[src/rtl/mem_pkg.sv]
// Shared constants and boot-state encoding for the memory responder.
package mem_pkg;

  localparam int unsigned AW    = 5;
  localparam int unsigned DW    = 8;
  localparam int unsigned DEPTH = 32;
  localparam int unsigned PW    = AW + 1;

  typedef enum logic [2:0] {
    StHdr,
    StImem,
    StDmem,
    StRun,
    StErr
  } boot_state_e;

endpackage

[src/rtl/sync_ram_1w1r.sv]
// Small register-file RAM: synchronous write, asynchronous read, synchronous clear.
module sync_ram_1w1r #(
  parameter int unsigned AddrW = 5,
  parameter int unsigned DataW = 8,
  parameter int unsigned Depth = 32
) (
  input  logic             clk_i,
  input  logic             clear_i,
  input  logic             we_i,
  input  logic [AddrW-1:0] waddr_i,
  input  logic [DataW-1:0] wdata_i,
  input  logic [AddrW-1:0] raddr_i,
  output logic [DataW-1:0] rdata_o
);

  logic [DataW-1:0] mem_q [Depth];

  always_ff @(posedge clk_i) begin
    if (clear_i) begin
      for (int i = 0; i < int'(Depth); i++) mem_q[i] <= '0;
    end else if (we_i) begin
      mem_q[waddr_i] <= wdata_i;
    end
  end

  assign rdata_o = mem_q[raddr_i];

endmodule

[src/rtl/memory_responder.sv]
// Instruction/data memories for the accumulator CPU plus the boot loader that fills them
// from a byte stream and holds the CPU in reset until the image is complete.
module memory_responder
  import mem_pkg::*;
(
  input  logic          clk,
  input  logic          reset,
  input  logic          load_valid,
  input  logic [DW-1:0] load_data,
  input  logic          load_last,
  output logic          load_ready,
  output logic          load_done,
  output logic          load_err,
  output logic          cpu_reset,
  input  logic [AW-1:0] im_abus,
  output logic [DW-1:0] im_dbus,
  input  logic [AW-1:0] dm_abus,
  input  logic [DW-1:0] dm_in_dbus,
  input  logic          dm_we,
  output logic [DW-1:0] dm_out_dbus
);

  boot_state_e   state_q, state_d;
  logic [PW-1:0] count_q, count_d;
  logic [PW-1:0] iptr_q, iptr_d;
  logic [PW-1:0] dptr_q, dptr_d;

  logic          accept;
  logic          im_we;
  logic          dm_wr_en;
  logic [AW-1:0] dm_waddr;
  logic [DW-1:0] dm_wdata;
  logic          dptr_full;
  logic [PW-1:0] iptr_inc;

  assign load_ready = (state_q == StHdr) || (state_q == StImem) || (state_q == StDmem);
  assign load_done  = (state_q == StRun);
  assign load_err   = (state_q == StErr);
  assign cpu_reset  = (state_q != StRun);

  assign accept    = load_valid && load_ready;
  assign dptr_full = (dptr_q == PW'(DEPTH));
  assign iptr_inc  = iptr_q + PW'(1);

  assign im_we = accept && (state_q == StImem);

  // Loader owns dmem until RUN; afterwards only the CPU writes it.
  always_comb begin
    dm_wr_en = 1'b0;
    dm_waddr = dm_abus;
    dm_wdata = dm_in_dbus;
    if (state_q == StRun) begin
      dm_wr_en = dm_we;
    end else if (state_q == StDmem) begin
      dm_wr_en = accept && !dptr_full;
      dm_waddr = dptr_q[AW-1:0];
      dm_wdata = load_data;
    end
  end

  always_comb begin
    state_d = state_q;
    count_d = count_q;
    iptr_d  = iptr_q;
    dptr_d  = dptr_q;
    unique case (state_q)
      StHdr: begin
        if (accept) begin
          if (load_data == '0 || load_data > DW'(DEPTH) || load_last) begin
            state_d = StErr;
          end else begin
            count_d = load_data[PW-1:0];
            state_d = StImem;
          end
        end
      end
      StImem: begin
        if (accept) begin
          iptr_d = iptr_inc;
          if (iptr_inc == count_q) begin
            state_d = load_last ? StRun : StDmem;
          end else if (load_last) begin
            state_d = StErr;
          end
        end
      end
      StDmem: begin
        if (accept) begin
          if (dptr_full) begin
            state_d = StErr;
          end else begin
            dptr_d = dptr_q + PW'(1);
            if (load_last) state_d = StRun;
          end
        end
      end
      StRun:   state_d = StRun;
      StErr:   state_d = StErr;
      default: state_d = StErr;
    endcase
  end

  always_ff @(posedge clk) begin
    if (reset) begin
      state_q <= StHdr;
      count_q <= '0;
      iptr_q  <= '0;
      dptr_q  <= '0;
    end else begin
      state_q <= state_d;
      count_q <= count_d;
      iptr_q  <= iptr_d;
      dptr_q  <= dptr_d;
    end
  end

  sync_ram_1w1r #(
    .AddrW(AW),
    .DataW(DW),
    .Depth(DEPTH)
  ) u_imem (
    .clk_i  (clk),
    .clear_i(reset),
    .we_i   (im_we),
    .waddr_i(iptr_q[AW-1:0]),
    .wdata_i(load_data),
    .raddr_i(im_abus),
    .rdata_o(im_dbus)
  );

  sync_ram_1w1r #(
    .AddrW(AW),
    .DataW(DW),
    .Depth(DEPTH)
  ) u_dmem (
    .clk_i  (clk),
    .clear_i(reset),
    .we_i   (dm_wr_en),
    .waddr_i(dm_waddr),
    .wdata_i(dm_wdata),
    .raddr_i(dm_abus),
    .rdata_o(dm_out_dbus)
  );

endmodule

[config.mk]
export PLATFORM = asap7
export DESIGN_NAME = memory_responder
export DESIGN_NICKNAME = d
export VERILOG_FILES = /design/src/rtl/mem_pkg.sv /design/src/rtl/sync_ram_1w1r.sv /design/src/rtl/memory_responder.sv
export SDC_FILE = /design/constraint.sdc
export NUM_CORES = 1
export LEC_CHECK = 0
export CAP_MARGIN = 20
export CORE_MARGIN = 2
export CORE_UTILIZATION = 55
export CORNER = WC
export CTS_CLUSTER_DIAMETER = 8
export DETAILED_ROUTE_END_ITERATION = 10
export DONT_BUFFER_PORTS = 1
export GPL_TIMING_DRIVEN = 0
export PLACE_DENSITY = 0.72
export RECOVER_POWER = 100
export SLEW_MARGIN = 25
export SYNTH_ARGS = -nofsm -noshare
export SYNTH_HDL_FRONTEND = slang
export SYNTH_SLANG_ARGS = --single-unit
[constraint.sdc]
# times in ps, capacitances in fF
create_clock -name clk -period 1060 [get_ports clk]
set_clock_uncertainty 15 [all_clocks]
set_input_delay 212 -clock clk [delete_from_list [all_inputs] [get_ports clk]]
set_output_delay 212 -clock clk [all_outputs]
set_load 0.5 [all_outputs]
Yosys cells after proc, flatten, opt, wreduce, memory -nomap -nowiden
Memories as Yosys holds them, arrays and structs flattened. Index checks and enable logic that the tools add are counted.

Muxes and demuxes: 30. Add/sub/neg operators: 2. Order comparisons: 1. Reduce and logical (&&, ||, !) cells: 16. Shifts and indexed selects: 0. Div/mod/pow operators: 0. Eq/ne operators: 12. Bitwise operators: 2. $mul: 0.

Operators with widths (count): 8-bit 2-to-1 mux (4); 3-bit 2-to-1 mux (8); 5-bit 2-to-1 mux (4); 8-bit OR reduction (2); 1-bit 2-to-1 mux (13); 6-bit by 1-bit adder with 6-bit output, second input constant (2); 3-bit one-hot mux with 4 select lines (1); 8-bit by 6-bit > comparator with 1-bit output, second input constant (1); 8-bit logical NOT (1); 3-bit by 2-bit equality test with 1-bit output, second input constant (2); 6-bit equality test (1); 6-bit equality test, second input constant (1); 2-bit inequality test, second input constant (3); 3-bit by 2-bit inequality test with 1-bit output, second input constant (2); 3-bit AND reduction (2); 5-bit AND reduction (1); 1-bit logical OR (4); 3-bit by 1-bit equality test with 1-bit output, second input constant (1); 3-bit equality test, second input constant (1); 1-bit logical AND (3); 3-bit logical NOT (1); 3-bit inequality test, second input constant (1); 1-bit inverter (2); 2-bit AND reduction (1); 1-bit logical NOT (1).

ROM bits: 0. Memories: 2. Bits in writable memories: 512. Latch bits: 0. Bits in registers: 21.

Memories: u_dmem.mem_q (depth 32, width 8, read ports 1, clocked after Yosys merged registers in 0, write ports 32, RTL line sync_ram_1w1r.sv:16) `logic [DataW-1:0] mem_q [Depth];`; u_imem.mem_q (depth 32, width 8, read ports 1, clocked after Yosys merged registers in 0, write ports 32, RTL line sync_ram_1w1r.sv:16).

Longest topological paths before layout
Gate-level depths: netlist (run 1).

Depth in word-level cells: 12. Gate-level depth with buffers: 11.

Cells and area by module
From an unflattened synthesis (run 1), not the netlist that was laid out.

Cell total of the unflattened synthesis: 3019. Area total of the unflattened synthesis: 394.127 um^2.

Modules (own cells, without submodules): sync_ram_1w1r at u_dmem (times used 1, area each 187.820 um^2, cells each 1463); sync_ram_1w1r at u_imem (times used 1, area each 184.364 um^2, cells each 1375); memory_responder (times used 1, area each 21.943 um^2, cells each 181).

Worst setup path before layout (run 1)
No wires, ideal clock.

Path kind: input to output. From: input port im_abus[1]. To: output port im_dbus[0]. Setup slack: 239.1 ps. Stages: 8. Path buffers: 2. Data arrival time: 593.9 ps. Data required time: 833.0 ps. Path through: BUFx2 > BUFx2 > INVx1 > OA211x2 > OR3x1 > OA211x2 > OR3x1 > OA21x2.

Longest elaborated chain between the ends: 1.

Ends and longest elaborated chain: start, declared (RTL line memory_responder.sv:15) `input logic [AW-1:0] im_abus,`; memory 32 x 8 bit; end, declared (RTL line memory_responder.sv:16) `output logic [DW-1:0] im_dbus,`.

Every way passes these cells.

Worst setup path in the final report (run 1)
From: input port dm_abus[1]. To: output port dm_out_dbus[5].

Longest elaborated chain between the ends: 1.

Ends and longest elaborated chain: start, declared (RTL line memory_responder.sv:17) `input logic [AW-1:0] dm_abus,`; memory 32 x 8 bit; end, declared (RTL line memory_responder.sv:20) `output logic [DW-1:0] dm_out_dbus`.

Every way passes these cells.

==> results of run 1 <==
## power groups by stage
stage / registers [mW] / clock network (mW) / logic [mW]
global placement: 0.496 / 0 / 0.153
floorplan: 0.495 / 0 / 0.121
finish: 0.480 / 0.418 / 0.157
detailed placement: 0.496 / 0 / 0.154
global route: 0.480 / 0.433 / 0.160
CTS: 0.480 / 0.417 / 0.155
## cells in the final DEF (no fill, tap or decap), types with 20 or more instances in the layout
cell / netlist / layout
OA21x2: 408 / 408
NAND2x1: 280 / 280
DFFHQNx1: 533 / 533
INVx1: 275 / 276
NOR3x1: 26 / 26
OR4x1: 21 / 21
OR3x1: 174 / 174
AO21x1: 175 / 175
AND4x1: 20 / 20
AND3x1: 107 / 107
OA211x2: 272 / 272
BUFx16f: 0 / 33
AND2x2: 26 / 26
OAI21x1: 430 / 430
BUFx2: 282 / 335
NOR2x1: 65 / 65
OR2x2: 21 / 21
## cell type report
class | count | area [µm²]
Clock inverter | 23 | 5.85
Sequential cell | 533 | 155
Inverter | 276 | 12.1
Buffer | 336 | 24.6
Multi-Input combinational cell | 2088 | 215
Fill cell | 3876 | 300
Tap cell | 251 | 7.32
Clock buffer | 47 | 13.0
## flip-flops by register name, indices dropped and copies added (netlist names)
name,cells
count_q,6
u_dmem.mem_q,256
u_imem.mem_q,256
iptr_q,6
state_q,3
dptr_q,6
## kinds of logic after synthesis
logic type | count (synthesis)
buffers and inverters | 612
and+or+nand+nor | 754
DFF | 533
xor gates and xnor gates | 16
AOI/OAI and AO/OA | 1318
## metrics by stage
step | setup WS (ps) | std cells | hold WS [ps] | instance area (µm²) | util
6_report | 168 | 3554 | 83.1 | 434 | 0.591
5_1_grt | 161 | 3554 | 86.3 | 434 | 0.591
4_1_cts | 176 | 3554 | 84.2 | 435 | 0.593
3_5_place_dp | 178 | 3484 | 82.4 | 416 | 0.568
3_3_place_gp | 180 | 3484 | 82.4 | 416 | 0.568
2_1_floorplan | 239 | 3233 | 79.6 | 409 | -
## layer usage
layer / wire length [µm] / vias to the layer above
M1: - / 11200
M2: 3690 / 17100
M3: 5870 / 2264
M4: 1190 / 326
M5: 442 / 13
M6: 15 / 6
M7: 22 / -
## path summary, 6_finish.rpt
path              cells past startpoint             endpoint  slack [ps]
setup / recovery                      9       dm_out_dbus[5]         168
hold / removal                        2  u_imem.mem_q[13][1]          83
setup reg to reg                     11   u_dmem.mem_q[7][6]         338
hold reg to reg                       2  u_imem.mem_q[13][1]          83
## critical path, stage by stage
cell and delay, ps:
BUFx2 39, BUFx2 65, BUFx2 84, NAND2x1 22, OA211x2 64, OR3x1 52, AND3x1 30, OR3x1 51
OA21x2 34
==> flow_summary.yaml, run 1 <==
run_status:
  status: "complete, no violations"
synth:
  syn-mean-instance-area_um2: 0.126
  synthAdderAreaFrac: 0
  synth_common_cells: "DFFHQNx1 (533), OAI21x1 (430), OA21x2 (408)"
  synthCells: 3233
  ys_seq_area_frac: 0.380
  synth.most_common_cell: "DFFHQNx1"
  synth_comb_area_leader: "compound AO/OA/AOI/OAI gates"
  synth-compound-area-share: 0.352
  syn_area_um2: 409
  synth_top_area_cell: "DFFHQNx1"
  synth_area_leaders: "DFFHQNx1 (38%), OAI21x1 (12%), OA21x2 (10%)"
  async_flop_share: 0
  synthSimpleGateAreaFrac: 0.168
  synth_top_cell_area_share: 0.380
  syn_nets: 3264
  synthDistinctLibCells: 37
  synth.yosys.warnings: 1
  ys.flop_type: "DFFHQNx1"
  synth-xor-area-share: 0.00628
  yosys_register_bits: 533
power:
  netSwitchingPower_mw: 0.303
  p_sw_frac: 0.288
  ir_drop_v: 0.00244
  intPower_mw: 0.745
  total_power_mw: 1.05
  power_frac_seq: 0.455
  power.leakage_nw: 6240
  clockPowerShare: 0.396
  combPwrFrac: 0.148
  powerDensity_mw_per_mm2: 2430
grt:
  grt_max_degree: 24
  grt_most_used_layer: "M3"
  grt_pass1_wl_um: 16100
  grt-ovfl-total: 0
  use_m3: 0.298
  m2_usage: 0.282
  grt_use_m4: 0.0265
  grt_usage: 0.133
  grt_pass1_vias: 27000
detailed_routing:
  wl_per_cell_um: 3.16
  drc: 0
  viasPerCell: 8.70
  drt_first_pass_iters: 6
  wirelength_um: 11200
  ant_nets: 0
  first_iter_violations: 964
  num_vias: 30900
die:
  start_util: 0.558
  boundaryPins: 51
  coreArea_um2: 733
  die_x_um: 31.3
  die_height_um: 31.3
  dieArea_um2: 978
  rows: 100
setup_path:
  critPathLaunchType: "input port"
  worst-path-max-fanout: 10
  critPathCaptureType: "primary output"
  r2r-start: "state_q[1]"
  cp-startpoint: "dm_abus[1]"
  cp.arrival_ps: 665
  crit_type: "in -> out"
  required_ps: 833
sta:
  relSlewSlack: 0.369
  finalSetupTns_ps: 0
  min_period_ps: 892
  tightest_slew_ps: 202
  rsz0062_at_grt: "no"
  setup_viol: 0
  fmax_mhz: 1120
  fin_crit_sh: 0.842
  final_hold_viol_count: 0
  maxSlewViolCount: 0
placed_design:
  port_buffers: 0
  hpwl_um: 8490
  place_congestion: 0.682
clock_network:
  numCtsBuffers: 38
  path_clk_slew_ps: 24
  cts_setup_buffers: 0
  cts.htree.levels: 2
  clk_latency_ps: 140
  ctsResizeCount: 0
  cts_tree: "built"
  cts_hold_buf: 0
  cts.sinks: 533
  clock_path_buffers: 3
  cts_root_buf: "BUFx8"
finish:
  final_nets: 3304
  area_delta_synth_final_pct: 6.02
  diodes: 0
  drive_above_1_share: 0.350
hold_path:
  min_from: "u_imem.mem_q[13][1]"
  hold_class: "reg -> reg"
job:
  drv_cap: 0
No activity file was read; power rests on OpenSTA's default activity.
==> run 2, diff against run 1 <==
ABC_AREA = 1   (was unset)
clock period = 900 ps   (was 1060 ps; I/O delays follow)
==> flow_summary.yaml, run 2 <==
finish:
  drive_above_1_share: 0.244
  top_regs: "u_dmem.mem_q (256), u_imem.mem_q (256)"
  layout_commonest_cell: "DFFHQNx1"
  diodes: 0
  final_nets: 2752
  area_delta_synth_final_pct: 4.84
  final_cell_mix: "DFFHQNx1 (533), AO21x1 (383), OAI22x1 (374)"
synth:
  synth.yosys.warnings: 1
  synth_common_cells: "DFFHQNx1 (533), AO21x1 (383), OAI22x1 (374)"
  synth_area_leaders: "DFFHQNx1 (42%), OAI22x1 (15%), AO21x1 (9.1%)"
  synth.most_common_cell: "DFFHQNx1"
  synthCells: 2684
  syn-mean-instance-area_um2: 0.137
  yosys_register_bits: 533
  ys.flop_type: "DFFHQNx1"
  syn_nets: 2715
  ys_seq_area_frac: 0.424
  async_flop_share: 0
  synthDistinctLibCells: 30
  synth_top_cell_area_share: 0.424
  syn_area_um2: 367
  synth_top_area_cell: "DFFHQNx1"
detailed_routing:
  viasPerCell: 9.13
  wirelength_um: 10500
  drt_first_pass_iters: 4
  ant_nets: 0
  drc: 0
  wl_per_cell_um: 3.52
  num_vias: 27200
  first_iter_violations: 585
clock_network:
  cts_hold_buf: 0
  path_clk_slew_ps: 21
  cts_setup_buffers: 0
  cts_root_buf: "BUFx8"
  cts.sinks: 533
  cts.htree.levels: 2
  cts_tree: "built"
  ctsResizeCount: 0
  clock_path_buffers: 3
  numCtsBuffers: 35
  clk_latency_ps: 134
grt:
  grt_pass1_vias: 23700
  grt_pass1_wl_um: 14900
  grt_usage: 0.136
  grt-ovfl-total: 0
  grt_max_degree: 25
die:
  die_height_um: 29.8
  coreArea_um2: 661
  dieArea_um2: 890
  rows: 95
  die_x_um: 29.8
  boundaryPins: 51
  start_util: 0.555
setup_path:
  required_ps: 705
  rr_worst_depth: 11
  cp.arrival_ps: 623
  r2r_end: "u_dmem.mem_q[19][6]"
  critPathLaunchType: "input port"
  rrSetupSlack_ps: 95
  endpoint: "im_dbus[0]"
  cp-startpoint: "im_abus[0]"
  crit_type: "in -> out"
  r2r-start: "state_q[1]"
  critPathCaptureType: "primary output"
  worst-path-max-fanout: 10
hold_path:
  hold_class: "in -> reg"
  min_from: "load_last"
placed_design:
  hpwl_um: 7480
  dp_slack_ps: 92.7
  port_buffers: 0
  place_congestion: 0.627
sta:
  fin_ws_ps: 81.7
  fin_crit_sh: 0.909
  min_period_ps: 818
  maxSlewViolCount: 0
  setup_viol: 0
  finalSetupTns_ps: 0
  final_hold_viol_count: 0
  tightest_slew_ps: 223
  relSlewSlack: 0.302
  fmax_mhz: 1220
  rsz0062_at_grt: "no"
job:
  drv_cap: 0
power:
  ir_drop_v: 0.00204
  power.leakage_nw: 4720
  powerDensity_mw_per_mm2: 3140
run_status:
  status: "complete, no violations"
run 2: power breakdown:
group / total, mW / switching [mW] / internal (mW) / leakage [nW]
sequential: 0.564 / 0.00312 / 0.560 / 1330
clock: 0.459 / 0.216 / 0.242 / 307
combinational: 0.184 / 0.120 / 0.0611 / 3080
run 2: worst min-delay path by stage:
stage,slack (ps),depth (start not counted),to
finish,61,2,state_q[2]
global route,56,2,state_q[2]
CTS,57,2,state_q[2]
detailed placement,61,1,u_dmem.mem_q[16][7]
global placement,61,1,u_dmem.mem_q[24][1]
floorplan,59,1,u_dmem.mem_q[0][7]
run 2: layer usage:
| metal | vias to the layer above | routed length [µm] | global-route usage |
|---|---|---|---|
| M7 | - | 5 | 0.000560 |
| M6 | 4 | 7 | 0 |
| M5 | 14 | 444 | 0.0358 |
| M4 | 311 | 1300 | 0.0316 |
| M3 | 2243 | 5480 | 0.303 |
| M2 | 15100 | 3290 | 0.284 |
| M1 | 9600 | - | - |
run 2: critical path: stages:
cell	delay [ps]
BUFx2	37
INVx1	51
BUFx2	80
BUFx2	81
AOI21x1	27
OR3x1	49
AND3x1	27
OR3x1	47
AND2x2	37
run 2: layout make-up:
type	instances	area (µm²)
fill	3372	276
multi-input combinational	1575	171
sequential	533	155
buffer	365	26.7
clock buffer	44	12.5
inverter	211	9.24
tap	238	6.94
clock inverter	19	3.16
run 2: kinds of logic (layout without fill, tap and decap cells):
group,count (synthesis),in the layout,share of synthesized area
XOR/XNOR,3,3,0.00131
flip-flops,533,533,0.424
AND/OR/NAND/NOR,374,374,0.105
buffers and inverters,576,639,0.0984
AO/OA/AOI/OAI,1198,1198,0.372
run 2: metrics by stage:
step / cells / util / area [µm²] / total power, mW / hold WS, ps
2_1_floorplan: 2684 / - / 367 / 0.732 / 58.9
3_3_place_gp: 2922 / 0.566 / 374 / 0.766 / 61.0
3_5_place_dp: 2922 / 0.566 / 374 / 0.768 / 61.1
4_1_cts: 2985 / 0.590 / 390 / 1.21 / 57.0
5_1_grt: 2985 / 0.582 / 385 / 1.23 / 55.7
6_report: 2985 / 0.582 / 385 / 1.21 / 60.9
==> run 3, diff against run 2 <==
clock period = 884 ps   (was 900 ps; I/O delays follow)
==> flow_summary.yaml, run 3 (same netlist as run 2, synthesis figures left out) <==
detailed_routing:
  first_iter_violations: 585
  drc: 0
  viasPerCell: 9.13
  wirelength_um: 10500
  wl_per_cell_um: 3.52
  num_vias: 27200
  drt_first_pass_iters: 4
  ant_nets: 0
sta:
  fin_crit_sh: 0.918
  maxSlewViolCount: 0
  fin_ws_ps: 72.1
  fmax_mhz: 1230
  min_period_ps: 812
  setup_viol: 0
  tightest_slew_ps: 223
  finalSetupTns_ps: 0
  whs_ps: 57.7
  relSlewSlack: 0.302
  rsz0062_at_grt: "no"
  final_hold_viol_count: 0
setup_path:
  rrSetupSlack_ps: 83
  cp.arrival_ps: 620
  cp-startpoint: "im_abus[0]"
  r2r-start: "state_q[1]"
  rr_worst_depth: 11
  critPathLaunchType: "input port"
  endpoint: "im_dbus[0]"
  r2r_end: "u_dmem.mem_q[26][7]"
  critPathCaptureType: "primary output"
  required_ps: 692
  crit_type: "in -> out"
  worst-path-max-fanout: 10
finish:
  final_cell_mix: "DFFHQNx1 (533), AO21x1 (383), OAI22x1 (374)"
  final_nets: 2752
  top_regs: "u_dmem.mem_q (256), u_imem.mem_q (256)"
  final_area_um2: 385
  drive_above_1_share: 0.244
  diodes: 0
  area_delta_synth_final_pct: 4.85
  layout_commonest_cell: "DFFHQNx1"
placed_design:
  place_area_um2: 374
  place_congestion: 0.627
  port_buffers: 0
  dp_slack_ps: 83.1
  hpwl_um: 7480
job:
  drv_cap: 0
grt:
  grt_max_degree: 25
  grt_pass1_wl_um: 14900
  grt_usage: 0.136
  grt-ovfl-total: 0
  grt_pass1_vias: 23700
clock_network:
  cts_hold_buf: 0
  path_clk_slew_ps: 21
  cts_root_buf: "BUFx8"
  numCtsBuffers: 35
  cts_setup_buffers: 0
  ctsResizeCount: 0
  cts.htree.levels: 2
  cts.sinks: 533
  clk_latency_ps: 134
  clock_path_buffers: 3
  cts_tree: "built"
hold_path:
  min_from: "load_last"
  min_delay_path_depth: 2
  hold_class: "in -> reg"
power:
  total_power_mw: 1.23
  power.leakage_nw: 4720
  powerDensity_mw_per_mm2: 3190
  ir_drop_v: 0.00208
run_status:
  status: "complete, no violations"
die:
  boundaryPins: 51
  start_util: 0.555
  dieArea_um2: 890
  coreArea_um2: 661
  die_x_um: 29.8
  die_height_um: 29.8
  rows: 95
## run 3: changes by cell type in the layout (fill, tap and decap cells not counted)
cell    before  now
NOR2x1      52   51
NOR2x2       0    1
## run 3: how the worst min path moves through the flow
stage | end | slack (ps)
after floorplan | u_dmem.mem_q[0][7] | 59
after global placement | u_dmem.mem_q[24][1] | 61
after detailed placement | u_dmem.mem_q[16][7] | 61
after CTS | state_q[2] | 54
after global routing | state_q[2] | 53
final | state_q[2] | 58
## run 3: metal layers
layer / up-vias / track usage / routed length (µm)
M6: 4 / 0 / 7
M2: 15100 / 0.284 / 3290
M5: 14 / 0.0358 / 444
M3: 2243 / 0.303 / 5480
M7: - / 0.000560 / 5
M1: 9600 / - / -
M4: 311 / 0.0316 / 1300
## run 3: area by class of cell
cell class              instances  area (µm²)
multi-input cells            1575         171
flip-flops and latches        533         155
clock inverters                19        3.16
well taps                     238        6.94
plain buffers                 365        26.7
clock buffers                  44        12.5
inverters                     211        9.24
fillers                      3371         276
## run 3: worst max-delay path: stages
cell and delay (ps):
BUFx2 37, INVx1 51, BUFx2 80, BUFx2 81, AOI21x1 27, OR3x1 49
AND3x1 27, OR3x1 47, AND2x2 37
## run 3: power by group
group	internal [mW]	total, mW	switching [mW]
combinational	0.0622	0.188	0.122
clock	0.247	0.467	0.220
sequential	0.570	0.574	0.00318
## run 3: metrics by stage
stage,util,cells
floorplan,-,2684
global placement,0.566,2922
detailed placement,0.566,2922
CTS,0.590,2985
global route,0.582,2985
finish,0.582,2985
